[src/rtl/cjb_stack_arb_v_if.sv]
// Bundle of requester, stack and status signals for the two-requester stack arbiter.
// master is the surrounding environment, slave is the arbiter itself.
interface cjb_stack_arb_v_if;
    logic       req0_push, req0_pop;
    logic [7:0] req0_din;
    logic       req1_push, req1_pop;
    logic [7:0] req1_din;
    logic       gnt0, gnt1;
    logic       flush, err_clr;
    logic       stk_push, stk_pop, stk_clr;
    logic [7:0] stk_din, stk_dout;
    logic [7:0] rd_data;
    logic       rd_valid, rd_id;
    logic [2:0] count;
    logic       full, empty;
    logic       ovf_err, unf_err;

    modport master (
        output req0_push, req0_pop, req0_din, req1_push, req1_pop, req1_din,
               flush, err_clr, stk_dout,
        input  gnt0, gnt1, stk_push, stk_pop, stk_clr, stk_din,
               rd_data, rd_valid, rd_id, count, full, empty, ovf_err, unf_err
    );

    modport slave (
        input  req0_push, req0_pop, req0_din, req1_push, req1_pop, req1_din,
               flush, err_clr, stk_dout,
        output gnt0, gnt1, stk_push, stk_pop, stk_clr, stk_din,
               rd_data, rd_valid, rd_id, count, full, empty, ovf_err, unf_err
    );
endinterface

[src/rtl/cjb_stack_arb_v.sv]
// Round-robin arbiter sharing one external 8-bit stack between two requesters,
// tracking occupancy and sticky overflow/underflow errors.
module cjb_stack_arb_v #(
    parameter int DEPTH = 4
) (
    input logic               Clock,
    input logic               Reset,
    cjb_stack_arb_v_if.slave  bus
);
    typedef enum logic {INIT, RUN} state_t;

    localparam logic [2:0] DEPTH_C = 3'(DEPTH);

    state_t     state;
    logic [2:0] cnt;
    logic       last;
    logic       ovf, unf;
    logic       pend, pend_id;

    logic       e0, e1, g0, g1, g_any;
    logic       gpush, gpop;
    logic [7:0] gdin;
    logic       do_push, do_pop, is_full, is_empty;

    always_comb begin
        e0 = bus.req0_push | bus.req0_pop;
        e1 = bus.req1_push | bus.req1_pop;
        g0 = 1'b0;
        g1 = 1'b0;
        if (state == RUN && !bus.flush) begin
            if (e0 && e1) begin
                g0 = last;
                g1 = ~last;
            end else begin
                g0 = e0;
                g1 = e1;
            end
        end
        g_any = g0 | g1;
        // push dominates pop when a requester asserts both
        gpush = g0 ? bus.req0_push : bus.req1_push;
        gpop  = g0 ? (bus.req0_pop & ~bus.req0_push) : (bus.req1_pop & ~bus.req1_push);
        gdin  = g0 ? bus.req0_din : bus.req1_din;
        is_full  = (cnt == DEPTH_C);
        is_empty = (cnt == 3'd0);
        do_push = g_any & gpush & ~is_full;
        do_pop  = g_any & gpop & ~is_empty;
    end

    assign bus.gnt0     = g0;
    assign bus.gnt1     = g1;
    assign bus.stk_push = do_push;
    assign bus.stk_pop  = do_pop;
    assign bus.stk_din  = do_push ? gdin : 8'h00;
    assign bus.stk_clr  = (state == INIT) | bus.flush;
    assign bus.rd_valid = pend;
    assign bus.rd_data  = pend ? bus.stk_dout : 8'h00;
    assign bus.rd_id    = pend_id;
    assign bus.count    = cnt;
    assign bus.full     = is_full;
    assign bus.empty    = is_empty;
    assign bus.ovf_err  = ovf;
    assign bus.unf_err  = unf;

    always_ff @(posedge Clock or negedge Reset) begin
        if (!Reset) begin
            state   <= INIT;
            cnt     <= 3'd0;
            last    <= 1'b1;
            ovf     <= 1'b0;
            unf     <= 1'b0;
            pend    <= 1'b0;
            pend_id <= 1'b0;
        end else begin
            pend <= do_pop;
            if (do_pop) pend_id <= g1;
            // a new error in the same cycle as err_clr keeps the flag set
            ovf <= (ovf & ~bus.err_clr) | (g_any & gpush & is_full);
            unf <= (unf & ~bus.err_clr) | (g_any & gpop & is_empty);
            case (state)
                INIT: begin
                    state <= RUN;
                    cnt   <= 3'd0;
                end
                RUN: begin
                    if (bus.flush)    cnt <= 3'd0;
                    else if (do_push) cnt <= cnt + 3'd1;
                    else if (do_pop)  cnt <= cnt - 3'd1;
                    if (g_any) last <= g1;
                end
                default: state <= INIT;
            endcase
        end
    end
endmodule

[src/flat_wrapper.sv]
// flat-port wrapper written by rule: the top's interface ports become plain ports
module cjb_stack_arb_v_flat 
#(
    parameter int DEPTH = 4
)
  (Clock, Reset, bus_req0_push, bus_req0_pop, bus_req0_din, bus_req1_push, bus_req1_pop, bus_req1_din, bus_flush, bus_err_clr, bus_stk_dout, bus_gnt0, bus_gnt1, bus_stk_push, bus_stk_pop, bus_stk_clr, bus_stk_din, bus_rd_data, bus_rd_valid, bus_rd_id, bus_count, bus_full, bus_empty, bus_ovf_err, bus_unf_err);
  cjb_stack_arb_v_if bus_i ();
  input logic Clock;
  input logic Reset;
  input wire logic [$bits(bus_i.req0_push)-1:0] bus_req0_push;
  input wire logic [$bits(bus_i.req0_pop)-1:0] bus_req0_pop;
  input wire logic [$bits(bus_i.req0_din)-1:0] bus_req0_din;
  input wire logic [$bits(bus_i.req1_push)-1:0] bus_req1_push;
  input wire logic [$bits(bus_i.req1_pop)-1:0] bus_req1_pop;
  input wire logic [$bits(bus_i.req1_din)-1:0] bus_req1_din;
  input wire logic [$bits(bus_i.flush)-1:0] bus_flush;
  input wire logic [$bits(bus_i.err_clr)-1:0] bus_err_clr;
  input wire logic [$bits(bus_i.stk_dout)-1:0] bus_stk_dout;
  output wire logic [$bits(bus_i.gnt0)-1:0] bus_gnt0;
  output wire logic [$bits(bus_i.gnt1)-1:0] bus_gnt1;
  output wire logic [$bits(bus_i.stk_push)-1:0] bus_stk_push;
  output wire logic [$bits(bus_i.stk_pop)-1:0] bus_stk_pop;
  output wire logic [$bits(bus_i.stk_clr)-1:0] bus_stk_clr;
  output wire logic [$bits(bus_i.stk_din)-1:0] bus_stk_din;
  output wire logic [$bits(bus_i.rd_data)-1:0] bus_rd_data;
  output wire logic [$bits(bus_i.rd_valid)-1:0] bus_rd_valid;
  output wire logic [$bits(bus_i.rd_id)-1:0] bus_rd_id;
  output wire logic [$bits(bus_i.count)-1:0] bus_count;
  output wire logic [$bits(bus_i.full)-1:0] bus_full;
  output wire logic [$bits(bus_i.empty)-1:0] bus_empty;
  output wire logic [$bits(bus_i.ovf_err)-1:0] bus_ovf_err;
  output wire logic [$bits(bus_i.unf_err)-1:0] bus_unf_err;
  assign bus_i.req0_push = bus_req0_push;
  assign bus_i.req0_pop = bus_req0_pop;
  assign bus_i.req0_din = bus_req0_din;
  assign bus_i.req1_push = bus_req1_push;
  assign bus_i.req1_pop = bus_req1_pop;
  assign bus_i.req1_din = bus_req1_din;
  assign bus_i.flush = bus_flush;
  assign bus_i.err_clr = bus_err_clr;
  assign bus_i.stk_dout = bus_stk_dout;
  assign bus_gnt0 = bus_i.gnt0;
  assign bus_gnt1 = bus_i.gnt1;
  assign bus_stk_push = bus_i.stk_push;
  assign bus_stk_pop = bus_i.stk_pop;
  assign bus_stk_clr = bus_i.stk_clr;
  assign bus_stk_din = bus_i.stk_din;
  assign bus_rd_data = bus_i.rd_data;
  assign bus_rd_valid = bus_i.rd_valid;
  assign bus_rd_id = bus_i.rd_id;
  assign bus_count = bus_i.count;
  assign bus_full = bus_i.full;
  assign bus_empty = bus_i.empty;
  assign bus_ovf_err = bus_i.ovf_err;
  assign bus_unf_err = bus_i.unf_err;
  cjb_stack_arb_v #(.DEPTH(DEPTH)) u_core (.Clock(Clock), .Reset(Reset), .bus(bus_i));
endmodule
[config.mk]
export PLATFORM = asap7
export DESIGN_NAME = cjb_stack_arb_v_flat
export DESIGN_NICKNAME = d
export VERILOG_FILES = /design/src/rtl/cjb_stack_arb_v_if.sv /design/src/rtl/cjb_stack_arb_v.sv /design/src/flat_wrapper.sv
export SDC_FILE = /design/constraint.sdc
export NUM_CORES = 1
export LEC_CHECK = 0
export BUFFER_PORTS_ARGS = -buffer_cell BUFx2_ASAP7_75t_R
export CAP_MARGIN = 20
export CORE_AREA = 1 1 6.3 6.5
export CORNER = TC
export DETAILED_ROUTE_END_ITERATION = 12
export DIE_AREA = 0 0 7.3 7.5
export PLACE_DENSITY = 0.82
export SYNTH_ARGS = -nofsm -noshare
export SYNTH_HDL_FRONTEND = slang
export SYNTH_SLANG_ARGS = --single-unit
export TNS_END_PERCENT = 10
[constraint.sdc]
# times in ps, capacitances in fF
create_clock -name Clock -period 480 [get_ports Clock]
set_input_delay 72 -clock Clock [delete_from_list [all_inputs] [get_ports Clock]]
set_output_delay 72 -clock Clock [all_outputs]
set_load 0.5 [all_outputs]
[asap7_excerpts/config.mk]
# Some lines of asap7/config.mk
# A value set with ?= is a default, which the design's own settings replace.
export DONT_USE_CELLS          = *x1p*_ASAP7* *xp*_ASAP7*
export DONT_USE_CELLS          += SDF* ICG*
export IO_PLACER_H             ?= M4
export IO_PLACER_V             ?= M5
export MIN_ROUTING_LAYER       ?= M2
export MIN_CLK_ROUTING_LAYER   ?= M4
export MAX_ROUTING_LAYER       ?= M7
[asap7_excerpts/tech.lef]
# Some lines of asap7/lef/asap7_tech_1x_201209.lef
LAYER M1
  TYPE ROUTING ;
  DIRECTION VERTICAL ;
  PITCH 0.036 ;
  WIDTH 0.018 ;
END M1
LAYER M2
  TYPE ROUTING ;
  DIRECTION HORIZONTAL ;
  WIDTH 0.018 ;
  PITCH 0.045 0.036 ;
END M2
LAYER M3
  TYPE ROUTING ;
  DIRECTION VERTICAL ;
  PITCH 0.036 ;
  WIDTH 0.018 ;
END M3
LAYER M4
  TYPE ROUTING ;
  DIRECTION HORIZONTAL ;
  PITCH 0.048 ;
  WIDTH 0.024 ;
END M4
LAYER M5
  TYPE ROUTING ;
  DIRECTION VERTICAL ;
  PITCH 0.048 ;
  WIDTH 0.024 ;
END M5
LAYER M6
  TYPE ROUTING ;
  DIRECTION HORIZONTAL ;
  PITCH 0.064 ;
  WIDTH 0.032 ;
END M6
LAYER M7
  TYPE ROUTING ;
  DIRECTION VERTICAL ;
  PITCH 0.064 ;
  WIDTH 0.032 ;
  TYPE ROUTING ;
  DIRECTION VERTICAL ;
END M7
# Some lines of asap7/lef/asap7sc7p5t_28_R_1x_220121a.lef
SITE asap7sc7p5t
  CLASS CORE ;
  SIZE 0.054 BY 0.270 ;
END asap7sc7p5t
[asap7_excerpts/setRC.tcl]
# Some lines of asap7/setRC.tcl
# kohm/um and fF/um, for estimates until the routed wires are extracted.
set_layer_rc -layer M2 -resistance 4.62311E-02 -capacitance 1.84542E-01
set_layer_rc -layer M3 -resistance 3.63251E-02 -capacitance 1.53955E-01
set_layer_rc -layer M4 -resistance 2.03083E-02 -capacitance 1.89434E-01
set_layer_rc -layer M5 -resistance 1.93005E-02 -capacitance 1.71593E-01
set_layer_rc -layer M6 -resistance 1.18619E-02 -capacitance 1.76146E-01
set_layer_rc -layer M7 -resistance 1.25311E-02 -capacitance 1.47030E-01
set_wire_rc -signal -resistance 3.23151E-02 -capacitance 1.73323E-01
set_wire_rc -clock -resistance 5.13971E-02 -capacitance 1.44549E-01
[asap7_excerpts/cells.lib]
/* An excerpt, not the whole library; the values are those that the flow read. It holds, for a
   selection of cell families, the type with the most instances after synthesis of run 1. Some cells
   of the worst setup path after synthesis of run 1 are included. Some of that path's arcs have
   their delay table, with only the index points near the path's slews and loads. Where several
   tables fit an arc's edges, the slowest sets its delay; tables that set no delay on this path are
   left out. Units and nominal conditions, the same in each file, are given once. Other cells,
   attributes and tables are omitted. */
/* asap7/lib/NLDM/asap7sc7p5t_AO_RVT_TT_nldm_211120.lib.gz */
library (asap7sc7p5t_AO_RVT_TT_nldm_211120) {
  delay_model : table_lookup;
  capacitive_load_unit (1,ff);
  leakage_power_unit : "1pW";
  time_unit : "1ps";
  voltage_unit : "1V";
  nom_temperature : 25;
  nom_voltage : 0.7;
  operating_conditions (PVT_0P7V_25C) {
    process : 1;
    temperature : 25;
    voltage : 0.7;
  }
  lu_table_template (delay_template_7x7_x1) {
    variable_1 : input_net_transition;
    variable_2 : total_output_net_capacitance;
  }
  cell (AO21x1_ASAP7_75t_R) {
    area : 0.08748;
    leakage_power () {
      value : 121.333;
    }
    pin (Y) {
      direction : output;
      function : "(A1 * A2) + (B)";
      max_capacitance : 46.08;
      timing () {
        related_pin : "B";
        timing_sense : positive_unate;
        timing_type : combinational;
        when : "(!A1 * A2)";
        cell_rise (delay_template_7x7_x1) {
          index_1 ("5, 10, 20");
          index_2 ("0.72, 1.44");
          values ( \
            "13.7514, 16.8361", \
            "15.5146, 18.6053", \
            "18.483, 21.5831" \
          );
        }
      }
    }
    pin (A1) {
      direction : input;
      capacitance : 0.556025;
    }
    pin (A2) {
      direction : input;
      capacitance : 0.57002;
    }
    pin (B) {
      direction : input;
      capacitance : 0.570737;
    }
  }
}
/* asap7/lib/NLDM/asap7sc7p5t_INVBUF_RVT_TT_nldm_220122.lib.gz */
library (asap7sc7p5t_INVBUF_RVT_TT_nldm_211120) {
  lu_table_template (delay_template_7x7_x1) {
    variable_1 : input_net_transition;
    variable_2 : total_output_net_capacitance;
  }
  cell (BUFx3_ASAP7_75t_R) {
    area : 0.08748;
    pin (Y) {
      direction : output;
      function : "A";
      max_capacitance : 92.16;
      timing () {
        related_pin : "A";
        timing_sense : positive_unate;
        timing_type : combinational;
        cell_fall (delay_template_7x7_x1) {
          index_1 ("10, 20");
          index_2 ("5.76, 11.52");
          values ( \
            "24.3236, 30.9962", \
            "27.9728, 34.4761" \
          );
        }
      }
    }
    pin (A) {
      direction : input;
      capacitance : 0.62959;
    }
  }
  cell (INVx1_ASAP7_75t_R) {
    area : 0.04374;
    leakage_power () {
      value : 51.1588;
    }
    pin (Y) {
      direction : output;
      function : "!A";
      max_capacitance : 46.08;
    }
    pin (A) {
      direction : input;
      capacitance : 0.619928;
    }
  }
  cell (INVx4_ASAP7_75t_R) {
    area : 0.08748;
    pin (Y) {
      direction : output;
      function : "!A";
      max_capacitance : 184.32;
      timing () {
        related_pin : "A";
        timing_sense : negative_unate;
        timing_type : combinational;
        cell_rise (delay_template_7x7_x1) {
          index_1 ("20, 40, 80");
          index_2 ("2.88, 5.76");
          values ( \
            "11.1416, 14.9496", \
            "14.9641, 20.2065", \
            "20.1329, 27.3178" \
          );
        }
        cell_fall (delay_template_7x7_x1) {
          index_1 ("20, 40");
          index_2 ("2.88, 5.76");
          values ( \
            "9.68742, 13.0611", \
            "12.6876, 17.405" \
          );
        }
      }
    }
    pin (A) {
      direction : input;
      capacitance : 2.33645;
    }
  }
}
/* asap7/lib/NLDM/asap7sc7p5t_SEQ_RVT_TT_nldm_220123.lib */
library (asap7sc7p5t_SEQ_RVT_TT_nldm_220123) {
  cell (DFFASRHQNx1_ASAP7_75t_R) {
    area : 0.37908;
    leakage_power () {
      value : 288.555;
    }
    pin (QN) {
      direction : output;
      function : "IQN";
      max_capacitance : 46.08;
    }
    pin (CLK) {
      direction : input;
      capacitance : 0.462899;
    }
    pin (D) {
      direction : input;
      capacitance : 0.561679;
    }
    pin (RESETN) {
      direction : input;
      capacitance : 0.73979;
    }
    pin (SETN) {
      direction : input;
      capacitance : 1.07945;
    }
    ff (IQN,IQNN) {
      clear : "!SETN";
      clocked_on : "CLK";
      next_state : "!D";
      preset : "!RESETN";
    }
  }
}
/* asap7/lib/NLDM/asap7sc7p5t_SIMPLE_RVT_TT_nldm_211120.lib.gz */
library (asap7sc7p5t_SIMPLE_RVT_TT_nldm_211120) {
  lu_table_template (delay_template_7x7_x1) {
    variable_1 : input_net_transition;
    variable_2 : total_output_net_capacitance;
  }
  cell (AND2x2_ASAP7_75t_R) {
    area : 0.08748;
    leakage_power () {
      value : 149.786;
    }
    pin (Y) {
      direction : output;
      function : "(A * B)";
      max_capacitance : 92.16;
      timing () {
        related_pin : "B";
        timing_sense : positive_unate;
        timing_type : combinational;
        cell_rise (delay_template_7x7_x1) {
          index_1 ("5, 10, 20");
          index_2 ("1.44, 2.88");
          values ( \
            "19.3874, 22.9997", \
            "21.042, 24.6474", \
            "24.0901, 27.6689" \
          );
        }
      }
    }
    pin (A) {
      direction : input;
      capacitance : 0.483326;
    }
    pin (B) {
      direction : input;
      capacitance : 0.526322;
    }
  }
  cell (NOR2x2_ASAP7_75t_R) {
    area : 0.1458;
    pin (Y) {
      direction : output;
      function : "(!A * !B)";
      max_capacitance : 92.16;
      timing () {
        related_pin : "B";
        timing_sense : negative_unate;
        timing_type : combinational;
        cell_rise (delay_template_7x7_x1) {
          index_1 ("5, 10, 20");
          index_2 ("2.88, 5.76, 11.52, 23.04");
          values ( \
            "11.2507, 17.0118, 28.2723, 50.7796", \
            "12.8734, 18.6496, 29.9308, 52.5435", \
            "16.01, 21.7877, 33.1574, 55.6265" \
          );
        }
      }
    }
    pin (A) {
      direction : input;
      capacitance : 1.93079;
    }
    pin (B) {
      direction : input;
      capacitance : 2.05083;
    }
  }
  cell (OR3x1_ASAP7_75t_R) {
    area : 0.08748;
    pin (Y) {
      direction : output;
      function : "(A) + (B) + (C)";
      max_capacitance : 46.08;
      timing () {
        related_pin : "A";
        timing_sense : positive_unate;
        timing_type : combinational;
        cell_fall (delay_template_7x7_x1) {
          index_1 ("10, 20, 40");
          index_2 ("0.72, 1.44, 2.88");
          values ( \
            "26.7856, 30.3813, 36.3023", \
            "29.6559, 33.2429, 39.1567", \
            "35.1281, 38.7962, 44.7739" \
          );
        }
      }
    }
    pin (A) {
      direction : input;
      capacitance : 0.591509;
    }
    pin (B) {
      direction : input;
      capacitance : 0.553062;
    }
    pin (C) {
      direction : input;
      capacitance : 0.553348;
    }
  }
}
# Use of the excerpt's cells after synthesis of run 1
[synth_cell_usage]
columns = ["cell", "count", "total_area_um2"]
rows = [
  ["AND2x2", 25, 2.187],
  ["INVx1", 13, 0.569],
  ["DFFASRHQNx1", 9, 3.412],
  ["AO21x1", 9, 0.787],
  ["OR3x1", 6, 0.525],
  ["BUFx3", 2, 0.175],
  ["INVx4", 2, 0.175],
  ["NOR2x2", 1, 0.146],
  ["other types (19)", 37, 4.389],
  ["total", 104, 12.364],
]

# Worst setup path after synthesis of run 1, arc by arc
# OpenSTA, ideal clock, no wires.
[synth_launch]
path_kind = "input port to output port"
port_arrival_ps = 72.0
[synth_arcs]
columns = ["cell", "arc", "edge_in_out", "input_transition_ps", "load_fF", "arc_delay_ps"]
rows = [
  ["NOR2x2", "B->Y", "fall->rise", 0.0, 7.63, 19.0],
  ["INVx4", "A->Y", "rise->fall", 39.4, 2.77, 12.4],
  ["OR3x1", "A->Y", "fall->fall", 13.5, 1.18, 30.1],
  ["BUFx3", "A->Y", "fall->fall", 15.1, 7.44, 28.1],
  ["INVx4", "A->Y", "fall->rise", 21.2, 4.71, 13.8],
  ["AND2x2", "B->Y", "rise->rise", 15.7, 0.56, 20.6],
  ["AO21x1", "B->Y", "rise->rise", 8.2, 0.53, 14.0],
  ["AND2x2", "B->Y", "rise->rise", 9.8, 0.50, 18.6],
]
[synth_path_end]
t_arrival_ps = 228.7
t_required_ps = 408.0
slack_ps = 179.3

==> metrics, run 1 <==
status=finished clean; Mapped Cells=around 100; post-synth top area share=about 28%; Area contributors post-synth=DFFASRHQNx1 28%, AND2x2 18%, OA21x2 6.6%, AO21x1 6.4%, INVx1 4.6%; Min Clock Period, post-route=roughly 390 ps; post-CTS sizing=0; worst-case vdd ir drop=about 3.1 mV; most frequent cells in the layout=65 x BUFx2, 25 x AND2x2, 13 x INVx1; sequential fraction of the synthesis area=around 28%; Post-Syn Area per Cell=approximately 0.12 um^2; Reg power frac=32.2%; Crit path arrival time=315 ps; total CTS buffers=3; Critical Path Max Stage Delay=roughly 65 ps; GRT overflow=0; # Post-CTS Setup Buffers=0; ANT nets after route=0; main flop type after synthesis=DFFASRHQNx1; routed length on M4=between 30 and 40 um; post-synth cell types=27; vias in the first global route=roughly 1200; die width=7.30 um; Max clock buf depth=2; M4 GRT Util=3.17%; Clk network pwr share=roughly 25%; clock sink total=9; Skew-Pair Late Insertion Delay=approximately 38 ps; CTS tree=built; PortBufs=61; fraction of registers with async set/reset=between 90% and 100%; total power=between 60 and 70 uW; Slew headroom=between 70% and 80%; Critical Path, Cell by Cell=NOR2x2 -> INVx4 -> OR3x1 -> INVx4 -> AND2x2 -> AO21x1 -> AND2x2 -> BUFx2; DR DRC count=0; Final Skew=between 2 and 3 ps; Worst path slowest cell=DFFASRHQNx1; Net Sw Frac=between 30% and 40%; Power Internal=41.2 uW; CP Max Fanout=11; CP Capture Type=primary output; routability cong.=approximately 0.5; achievable frequency=2.58 GHz; H-tree levels=1; setup tns final=0 ps; CTS clk-pin slew, worst paths=18 ps; fill count=168; wire length on M3=approximately 150 um; MaxCap Viol Count=0; crit path launch type=register; Final Hold Fails=0; DRT M2 WL=88 um; Logic pwr share=42.7%; row cnt=20; final cell count without fillers=around 210; #FFs+latches synth=9; first-pass GRT wire length=491 um; routing usage on M3=15.3%; total leakage power=around 0.016 uW; Synth Cell Area=12.4 um^2; multi-input logic area=about 7.4 um^2; GRT M2 Usage=roughly an eighth; die height=7.50 um; Vias/cell=roughly 5.4; Initial Util=between 40 and 50%; busiest grt layer=M3; nets=~210; clock root cell=BUFx2; core area=between 20 and 30 um^2; Initial DRC Count=17; period utilization=about four fifths; Tightest Pin Transition=between 80 and 90 ps; number of diodes=0; Final setup violation count=0; die area=54.8 um^2; synthesis-to-layout area growth=45.0%; via count of the routed design=between 1000 and 1500; DRT Pass-1 Iters=2; Psw=around 22 uW; io pins=62; post-synth top area cell=DFFASRHQNx1; Critical Path RT=~400 ps; worst min path class=in2async; Final HPWL DP=273 um; fraction of layout cells with a size suffix above 1=62.8%; PwrDens=roughly 3500 nW/um^2; Syn. warnings=1; commonest non-fill, non-tap cell in the layout=BUFx2; final slew viol count=0; RSZ-0062 raised after global routing=false; All-Layer GR Usage=under 10%; final wirelength=304 um; DR WL/cell=between 1 and 1.5 um; largest net degree at the start of global routing=13; critical path type=reg2out; Placed Cells=about 210; Register Area=3.41 um^2; hold bufs inserted after CTS=0
[final timing paths]
path / startpoint / endpoint / slack [ps] / depth (start not counted)
worst max register to register: u_core.state / u_core.bus.count[1] / 182 / 6
worst max-delay path: u_core.state / bus_stk_din[1] / 93 / 8
worst min-delay path: Reset / u_core.bus.ovf_err / 29 / 1
max in group asynchronous: Reset / u_core.last / 417 / 1
worst min register to register: u_core.bus.ovf_err / u_core.bus.ovf_err / 56 / 1
min in group Clock: bus_err_clr / u_core.bus.ovf_err / 43 / 2
[power by group through the flow]
stage / Clock, uW / Combinational, uW / Sequential [uW]
after floorplan: 0 / 17.9 / 20.0
after global placement: 0 / 26.6 / 20.7
after detailed placement: 0 / 27.2 / 20.8
after CTS: 15.9 / 27.2 / 20.4
after global routing: 16.8 / 28.5 / 20.6
final: 15.9 / 27.1 / 20.4
[metal layers]
layer | vias up | part of all wire (%)
M1 | 466 | -
M4 | 37 | 12
M5 | 0 | 7.9
M6 | 0 | 0
M2 | 560 | 29
M7 | - | 0
M3 | 87 | 50
[state kept, by name (all words and copies together) (netlist names)]
signal,cells
u_core.bus.count,3
u_core.bus.ovf_err,1
u_core.bus.rd_id,1
u_core.bus.unf_err,1
u_core.last,1
u_core.bus.rd_valid,1
u_core.state,1
[cells by family (layout without fill, tap and decap cells)]
logic type	count (synthesis)	in the layout	synth area share, %
AOI/OAI and AO/OA	27	27	22.6
and+or+nand+nor	46	46	37.5
other	1	10	0.354
buffers and inverters	21	80	11.9
DFF	9	9	27.6
[stage by stage]
stage / utilization [%] / hold WS [ps] / worst slack [ps] / instance area, um^2
2_1_floorplan: - / 45.3 / 179 / 12.8
3_3_place_gp: 62.4 / 55.6 / 120 / 17.6
3_5_place_dp: 62.4 / 56.6 / 114 / 17.6
4_1_cts: 63.4 / 29.2 / 94.4 / 17.9
5_1_grt: 63.4 / 28.0 / 80.8 / 17.9
6_report: 63.4 / 28.7 / 92.7 / 17.9
[cell type report]
class                      instances  area share, %
clock buffer                       4           1.63
tie                               10           2.44
inverter                          15           4.15
timing repair buffer              61           24.8
multi-input combinational         73           41.5
tap                               40           6.50
sequential                         9           19.0
[synth_stat cells, types with 2 or more instances]
library cell	instances
INVx4	2
AND3x1	2
AND2x2	25
OAI21x1	3
BUFx3	2
AND4x1	2
INVx1	13
AOI21x1	2
OA211x2	2
OA21x2	8
BUFx6f	3
AO21x1	9
OR3x1	6
DFFASRHQNx1	9
NOR2x1	4
[critical path: cells and delay by family (launching register included)]
family,cells,cell delay (ps)
simple gates,4,135
compound gates,1,16
flops,1,65
buf+inv,3,56
No activity file was read; power rests on OpenSTA's default activity.
==> run 2, diff against run 1 <==
--- a/config.mk
+++ b/config.mk
@@ -5,13 +5,14 @@
 export SDC_FILE = /design/constraint.sdc
 export NUM_CORES = 1
 export LEC_CHECK = 0
+export ABC_AREA = 1
 export BUFFER_PORTS_ARGS = -buffer_cell BUFx2_ASAP7_75t_R
 export CAP_MARGIN = 20
-export CORE_AREA = 1 1 6.3 6.5
+export CORE_AREA = 1 1 6.9 7.1
 export CORNER = TC
 export DETAILED_ROUTE_END_ITERATION = 12
-export DIE_AREA = 0 0 7.3 7.5
-export PLACE_DENSITY = 0.82
+export DIE_AREA = 0 0 7.9 8.1
+export PLACE_DENSITY = 0.76
 export SYNTH_ARGS = -nofsm -noshare
 export SYNTH_HDL_FRONTEND = slang
 export SYNTH_SLANG_ARGS = --single-unit
==> constraint.sdc (replaced) <==
# times in ps, capacitances in fF
create_clock -name Clock -period 350 [get_ports Clock]
set_input_delay 52.5 -clock Clock [delete_from_list [all_inputs] [get_ports Clock]]
set_output_delay 52.5 -clock Clock [all_outputs]
set_load 0.5 [all_outputs]
==> metrics, run 2 <==
achievable frequency=around 2.9 GHz; clock root cell=BUFx2; fraction of registers with async set/reset=100% (unchanged); Syn. warnings=1 (unchanged); Compound-Gate Fraction of Synth Area=24.9% (+2.2 points); GRT M2 Usage=14.5% (+2.4 points); Final WS setup=9.27 ps (-83.4 ps); period utilization=97.4%; row cnt=22 (+10%); largest net degree at the start of global routing=11 (-2); nets=222 (+8.3%); Worst R2R End=u_core.bus.count[0]; Crit path arrival time=288 ps (-27 ps); vias in the first global route=1231 (+6.9%); core area=34.6 um^2 (+22%); M4 GRT Util=3.57% (+0.40 points); commonest non-fill, non-tap cell in the layout=BUFx2; busiest grt layer=M2; first-pass GRT wire length=554 um (+13%); R2R Setup Slk=41 ps (-140 ps); io pins=62 (unchanged); total CTS buffers=3 (unchanged); Post-Syn Area per Cell=0.118 um^2 (-0.95%); #FFs+latches synth=9 (unchanged); simple-gate share of the synthesized area=35.1% (-2.4 points); Critical Path Max Stage Delay=71 ps (+5 ps); ANT nets after route=0 (unchanged); Final Hold Fails=0 (unchanged); Mapped Cells=117 (+13%); Area contributors post-synth=DFFASRHQNx1 25%, AND2x2 11%, AO21x1 7.0%, AOI21x1 6.8%, OAI21x1 6.8%; setup tns final=0 ps (unchanged); CP Capture Type=primary output; Critical Path RT=298 ps (-110 ps); most frequent cell after synthesis=AND2x2; CTS tree=built; DR WL/cell=1.54 um (+7.4%); Skew-Pair Late Insertion Delay=40 ps (+2 ps); Reg2Reg Depth=10 (+4); XOR/XNOR Fraction of Synth Area=1.16% (+1.2 points); Final setup violation count=0 (unchanged); final slew viol count=0 (unchanged); Slew headroom=74.6% (+2.1 points); routability cong.=0.514 (+2.5%); die area=64.0 um^2 (+17%); RSZ-0062 raised after global routing=false; PwrDens=5490 nW/um^2 (+55%); max reg flops=3 (unchanged); status=finished clean; PortBufs=61 (unchanged); DR DRC count=0 (unchanged); MaxCap Viol Count=0 (unchanged); post-synth top area share=24.8% (-2.8 points); via count of the routed design=1278 (+11%); worst min path class=in2async; All-Layer GR Usage=6.73% (-0.25 points); sequential fraction of the synthesis area=24.8% (-2.8 points); CTS clk-pin slew, worst paths=21 ps (+3 ps); DRT Pass-1 Iters=2 (unchanged); Final Skew=2.18 ps (-0.555 ps); adder-cell share of the synthesized area=0% (unchanged); synthesis-to-layout area growth=43.7%; Max clock buf depth=2 (unchanged); most frequent CP cell=OAI21x1; dpl ws=39.5 ps (-74.5 ps); Vias/cell=5.48 (+1.1%); r2r startpoint=u_core.state; clock sink total=9 (unchanged); Worst path slowest cell=DFFASRHQNx1; largest family of logic cells by synthesized area=simple AND/OR/NAND/NOR gates; Synth Cell Area=13.8 um^2 (+11%); Critical Path, Cell by Cell=OAI21x1 -> INVx3 -> NOR3x1 -> OAI21x1 -> NOR2x2 -> AND2x2 -> BUFx2; worst-case vdd ir drop=3.32 mV (+7.7%); die height=8.10 um (+8.0%); Post-synth top cells=18 x AND2x2, 17 x INVx1, 11 x AO21x1; critical path type=reg2out; die width=7.90 um (+8.2%); Register Area=3.41 um^2 (unchanged); post-synth cell types=23 (-15%); fill count=193 (+15%); routing usage on M3=13.0% (-2.3 points); post-synth top area cell=DFFASRHQNx1; Initial Util=39.8% (-3.9 points); Min Clock Period, post-route=341 ps; Initial DRC Count=14 (-3); fraction of layout cells with a size suffix above 1=53.4% (-9.4 points); CP Max Fanout=10 (-1); number of diodes=0 (unchanged); main flop type after synthesis=DFFASRHQNx1; Tightest Pin Transition=81.4 ps (-6.58 ps); total leakage power=0.0173 uW (+6.9%); H-tree levels=1 (unchanged); Final HPWL DP=302 um (+11%); multi-input logic area=8.43 um^2 (+13%); final wirelength=359 um (+18%); most frequent cells in the layout=64 x BUFx2, 18 x AND2x2, 16 x INVx1; GRT overflow=0 (unchanged); crit path launch type=register
[run 2: worst max path at each step]
stage | slack [ps] | endpoint | startpoint
finish | 9 | bus_stk_din[5] | u_core.last
detailed placement | 40 | bus_stk_din[2] | bus_req1_push
global placement | 43 | bus_stk_din[5] | bus_flush
floorplan | 55 | bus_stk_din[0] | u_core.state
global route | 0.01 | bus_stk_din[5] | u_core.last
CTS | 8 | bus_stk_din[2] | u_core.state
[run 2: critical path, delay by kind of cell (launching register included)]
| kind | cells | cell delay (ps) |
|---|---|---|
| buffers and inverters | 2 | 39 |
| AOI/OAI and AO/OA | 2 | 61 |
| DFF | 1 | 71 |
| and+or+nand+nor | 3 | 76 |
[run 2: power breakdown]
part	internal (uW)	switching [uW]	total (uW)
Clock	20.7	12.5	33.2
Sequential	25.5	3.22	28.8
Combinational	21.7	25.1	46.8
[run 2: final cells by class]
cell class,instances,area share (%)
clock buffer,4,2.14
inverter,19,4.71
timing repair buffer,66,24.7
tie,10,2.21
sequential,9,17.2
multi-input combinational,81,42.6
tap,44,6.48
[run 2: kinds of logic after synthesis]
group	after synthesis
compound gates	31
xor+xnor	1
buf+inv	26
flops	9
other cells	1
simple gates	49
[run 2: per-stage QoR]
step	instance area [um^2]	hold WS, ps	util (%)	std cells	power, uW
after global routing	19.8	4.84	57.2	233	112
after global placement	19.1	54.0	55.1	226	74.6
after floorplan	14.2	25.8	-	126	63.8
final	19.8	5.74	57.2	233	109
after detailed placement	19.1	54.7	55.1	226	75.4
after CTS	19.6	6.65	56.6	231	108
[run 2: metal layers]
metal	routed length (um)	up-vias
M5	18	0
M2	118	644
M4	66	21
M3	156	110
M7	0	-
M1	-	503
M6	0	0
[run 2: timing repair]
action,4_1_cts,5_1_grt
setup endpoints to repair,8,8
gates resized for setup,0,1
cloned,0,0
hold buffers,0,0
pin swaps,0,1
setup buffers,1,2
==> run 3, diff against run 2 <==
--- a/config.mk
+++ b/config.mk
@@ -5,13 +5,12 @@
 export SDC_FILE = /design/constraint.sdc
 export NUM_CORES = 1
 export LEC_CHECK = 0
-export ABC_AREA = 1
 export BUFFER_PORTS_ARGS = -buffer_cell BUFx2_ASAP7_75t_R
 export CAP_MARGIN = 20
-export CORE_AREA = 1 1 6.9 7.1
+export CORE_AREA = 1 1 6.7 6.9
 export CORNER = TC
 export DETAILED_ROUTE_END_ITERATION = 12
-export DIE_AREA = 0 0 7.9 8.1
+export DIE_AREA = 0 0 7.7 7.9
 export PLACE_DENSITY = 0.76
 export SYNTH_ARGS = -nofsm -noshare
 export SYNTH_HDL_FRONTEND = slang
==> metrics, run 3 (synthesis results as in run 1) <==
status=finished clean; CTS tree=built; number of diodes=0 (unchanged); Net Sw Frac=34.4% (-3.1 points); Final HPWL DP=263 um (-13%); Clk network pwr share=25.0% (-5.5 points); post-CTS sizing=0 (unchanged); DR DRC count=0 (unchanged); Skew-Pair Late Insertion Delay=38 ps (-2 ps); Tightest Pin Transition=76.2 ps (-5.17 ps); Max clock buf depth=2 (unchanged); routed length on M4=56 um (-15%); most frequent cells in the layout=65 x BUFx2, 25 x AND2x2, 13 x INVx1; Initial DRC Count=4 (-10); # Post-CTS Setup Buffers=0 (-1); CTS clk-pin slew, worst paths=19 ps (-2 ps); Critical Path Max Stage Delay=89 ps (+18 ps); CP Capture Type=primary output; Initial Util=38.5% (-1.3 points); first-pass GRT wire length=481 um (-13%); clock sink total=9 (unchanged); crit path launch type=register; io pins=62 (unchanged); fraction of layout cells with a size suffix above 1=63.2% (+9.8 points); via count of the routed design=1131 (-12%); total CTS buffers=3 (unchanged); Crit path arrival time=290 ps (about the same); hold_ws=8.72 ps (+2.98 ps); die width=7.70 um (-2.5%); All-Layer GR Usage=6.11% (-0.62 points); MaxCap Viol Count=0 (unchanged); die area=60.8 um^2 (-4.9%); row cnt=21 (-4.5%); PwrDens=4780 nW/um^2 (-13%); Reg power frac=31.7% (+5.3 points); total leakage power=0.0165 uW (-4.4%); critical path type=reg2out; wire length on M3=125 um (-20%); GRT overflow=0 (unchanged); Slew headroom=76.2% (+1.6 points); Power Internal=56.9 uW (-16%); RSZ-0062 raised after global routing=false; R2R Setup Slk=72 ps (+31 ps); ANT nets after route=0 (unchanged); routability cong.=0.555 (+8.0%); final slew viol count=0 (unchanged); Placed Cells=212 (-6.2%); worst-case vdd ir drop=3.40 mV (+2.6%); achievable frequency=2.92 GHz (-0.41%); final wirelength=293 um (-18%); DR WL/cell=1.36 um (-12%); vias in the first global route=1139 (-7.5%); Logic pwr share=43.3% (+0.3 points); PortBufs=61 (unchanged); H-tree levels=1 (unchanged); nets=207 (-6.8%); period utilization=97.8% (+0.40 points); Final setup violation count=0 (unchanged); total power=86.8 uW (-20%); DRT M2 WL=103 um (-13%); max reg flops=3 (unchanged); CP Max Fanout=12 (+2); largest net degree at the start of global routing=13 (+2); cell family with most CP delay=flip-flops; commonest non-fill, non-tap cell in the layout=BUFx2; Final Skew=3.20 ps (+1.02 ps); DRT Pass-1 Iters=2 (unchanged); hold bufs inserted after CTS=0 (unchanged); Critical Path, Cell by Cell=INVx1 -> OR3x1 -> OA21x2 -> AND2x2 -> BUFx2; WP buf/inv=2 (unchanged); final cell count without fillers=216 (-7.3%); worst min path class=in2async; Min Clock Period, post-route=342 ps (+1.40 ps); synthesis-to-layout area growth=46.9%; placed cell area=17.9 um^2 (-6.4%); Final Cell Area=18.2 um^2 (-8.2%); Worst path slowest cell=DFFASRHQNx1; Psw=29.8 uW (-27%); Vias/cell=5.24 (-4.5%); core area=32.1 um^2 (-7.2%); Critical Path RT=298 ps (about the same); clock root cell=BUFx2; Final Hold Fails=0 (unchanged); setup tns final=0 ps (unchanged); die height=7.90 um (-2.5%)
==> run 3: cell types whose count changed in the layout (fill, tap and decap cells not counted), sizes merged, moves of 2 or more <==
cell	change
AND2	+7
AND4	+3
OA21	+7
OA211	+2
NAND2	-6
AND3	-8
NOR2	-8
INV	-4
OAI21	-5
AOI21	-6
OR3	+6
BUF	-3
==> run 3: per-layer routing <==
layer	share of wire, %	track usage (%)	vias to the layer above
M1	-	-	470
M2	35	11.3	566
M3	43	11.9	81
M4	19	5.67	14
M5	2.4	1.16	0
M6	0	0	0
M7	0	0	-
==> run 3: power groups by stage <==
| stage | Sequential (uW) | Combinational [uW] | Clock (uW) |
|---|---|---|---|
| after detailed placement | 28.0 | 37.9 | 0 |
| after global routing | 27.8 | 39.5 | 22.8 |
| final | 27.5 | 37.6 | 21.7 |
| after CTS | 27.6 | 38.0 | 21.7 |
| after floorplan | 27.5 | 24.5 | 0 |
| after global placement | 28.1 | 37.4 | 0 |
==> run 3: path summary, 6_finish.rpt <==
check                                    start                  end  cells past startpoint
max in group asynchronous                Reset          u_core.last                      1
min in group Clock                 bus_err_clr   u_core.bus.ovf_err                      2
min reg2reg                 u_core.bus.ovf_err   u_core.bus.ovf_err                      1
min                                      Reset  u_core.bus.count[2]                      1
max reg2reg                u_core.bus.count[2]  u_core.bus.count[1]                      5
max                        u_core.bus.count[1]       bus_stk_din[1]                      5
==> run 3: final cells by class <==
| class | count | area, um^2 |
|---|---|---|
| clock buffers | 4 | 0.292 |
| fillers | 184 | 14.0 |
| inverters | 15 | 0.744 |
| multi-input cells | 73 | 7.44 |
| flip-flops and latches | 9 | 3.41 |
| well taps | 42 | 1.22 |
| tie cells | 10 | 0.437 |
| repair buffers | 63 | 4.62 |
==> run 3: per-stage QoR <==
step	setup slack [ps]	utilization, %
2_1_floorplan	71.5	-
3_3_place_gp	55.2	55.6
3_5_place_dp	52.8	55.6
4_1_cts	8.72	56.5
5_1_grt	1.29	56.5
6_report	7.87	56.5
==> run 3: worst reg2reg max path, stage delays in order (launching register included) <==
cell and delay, ps:
DFFASRHQNx1 89, NAND3x2 40, AND5x2 48, AO21x2 30, OR3x1 22, AND4x2 34
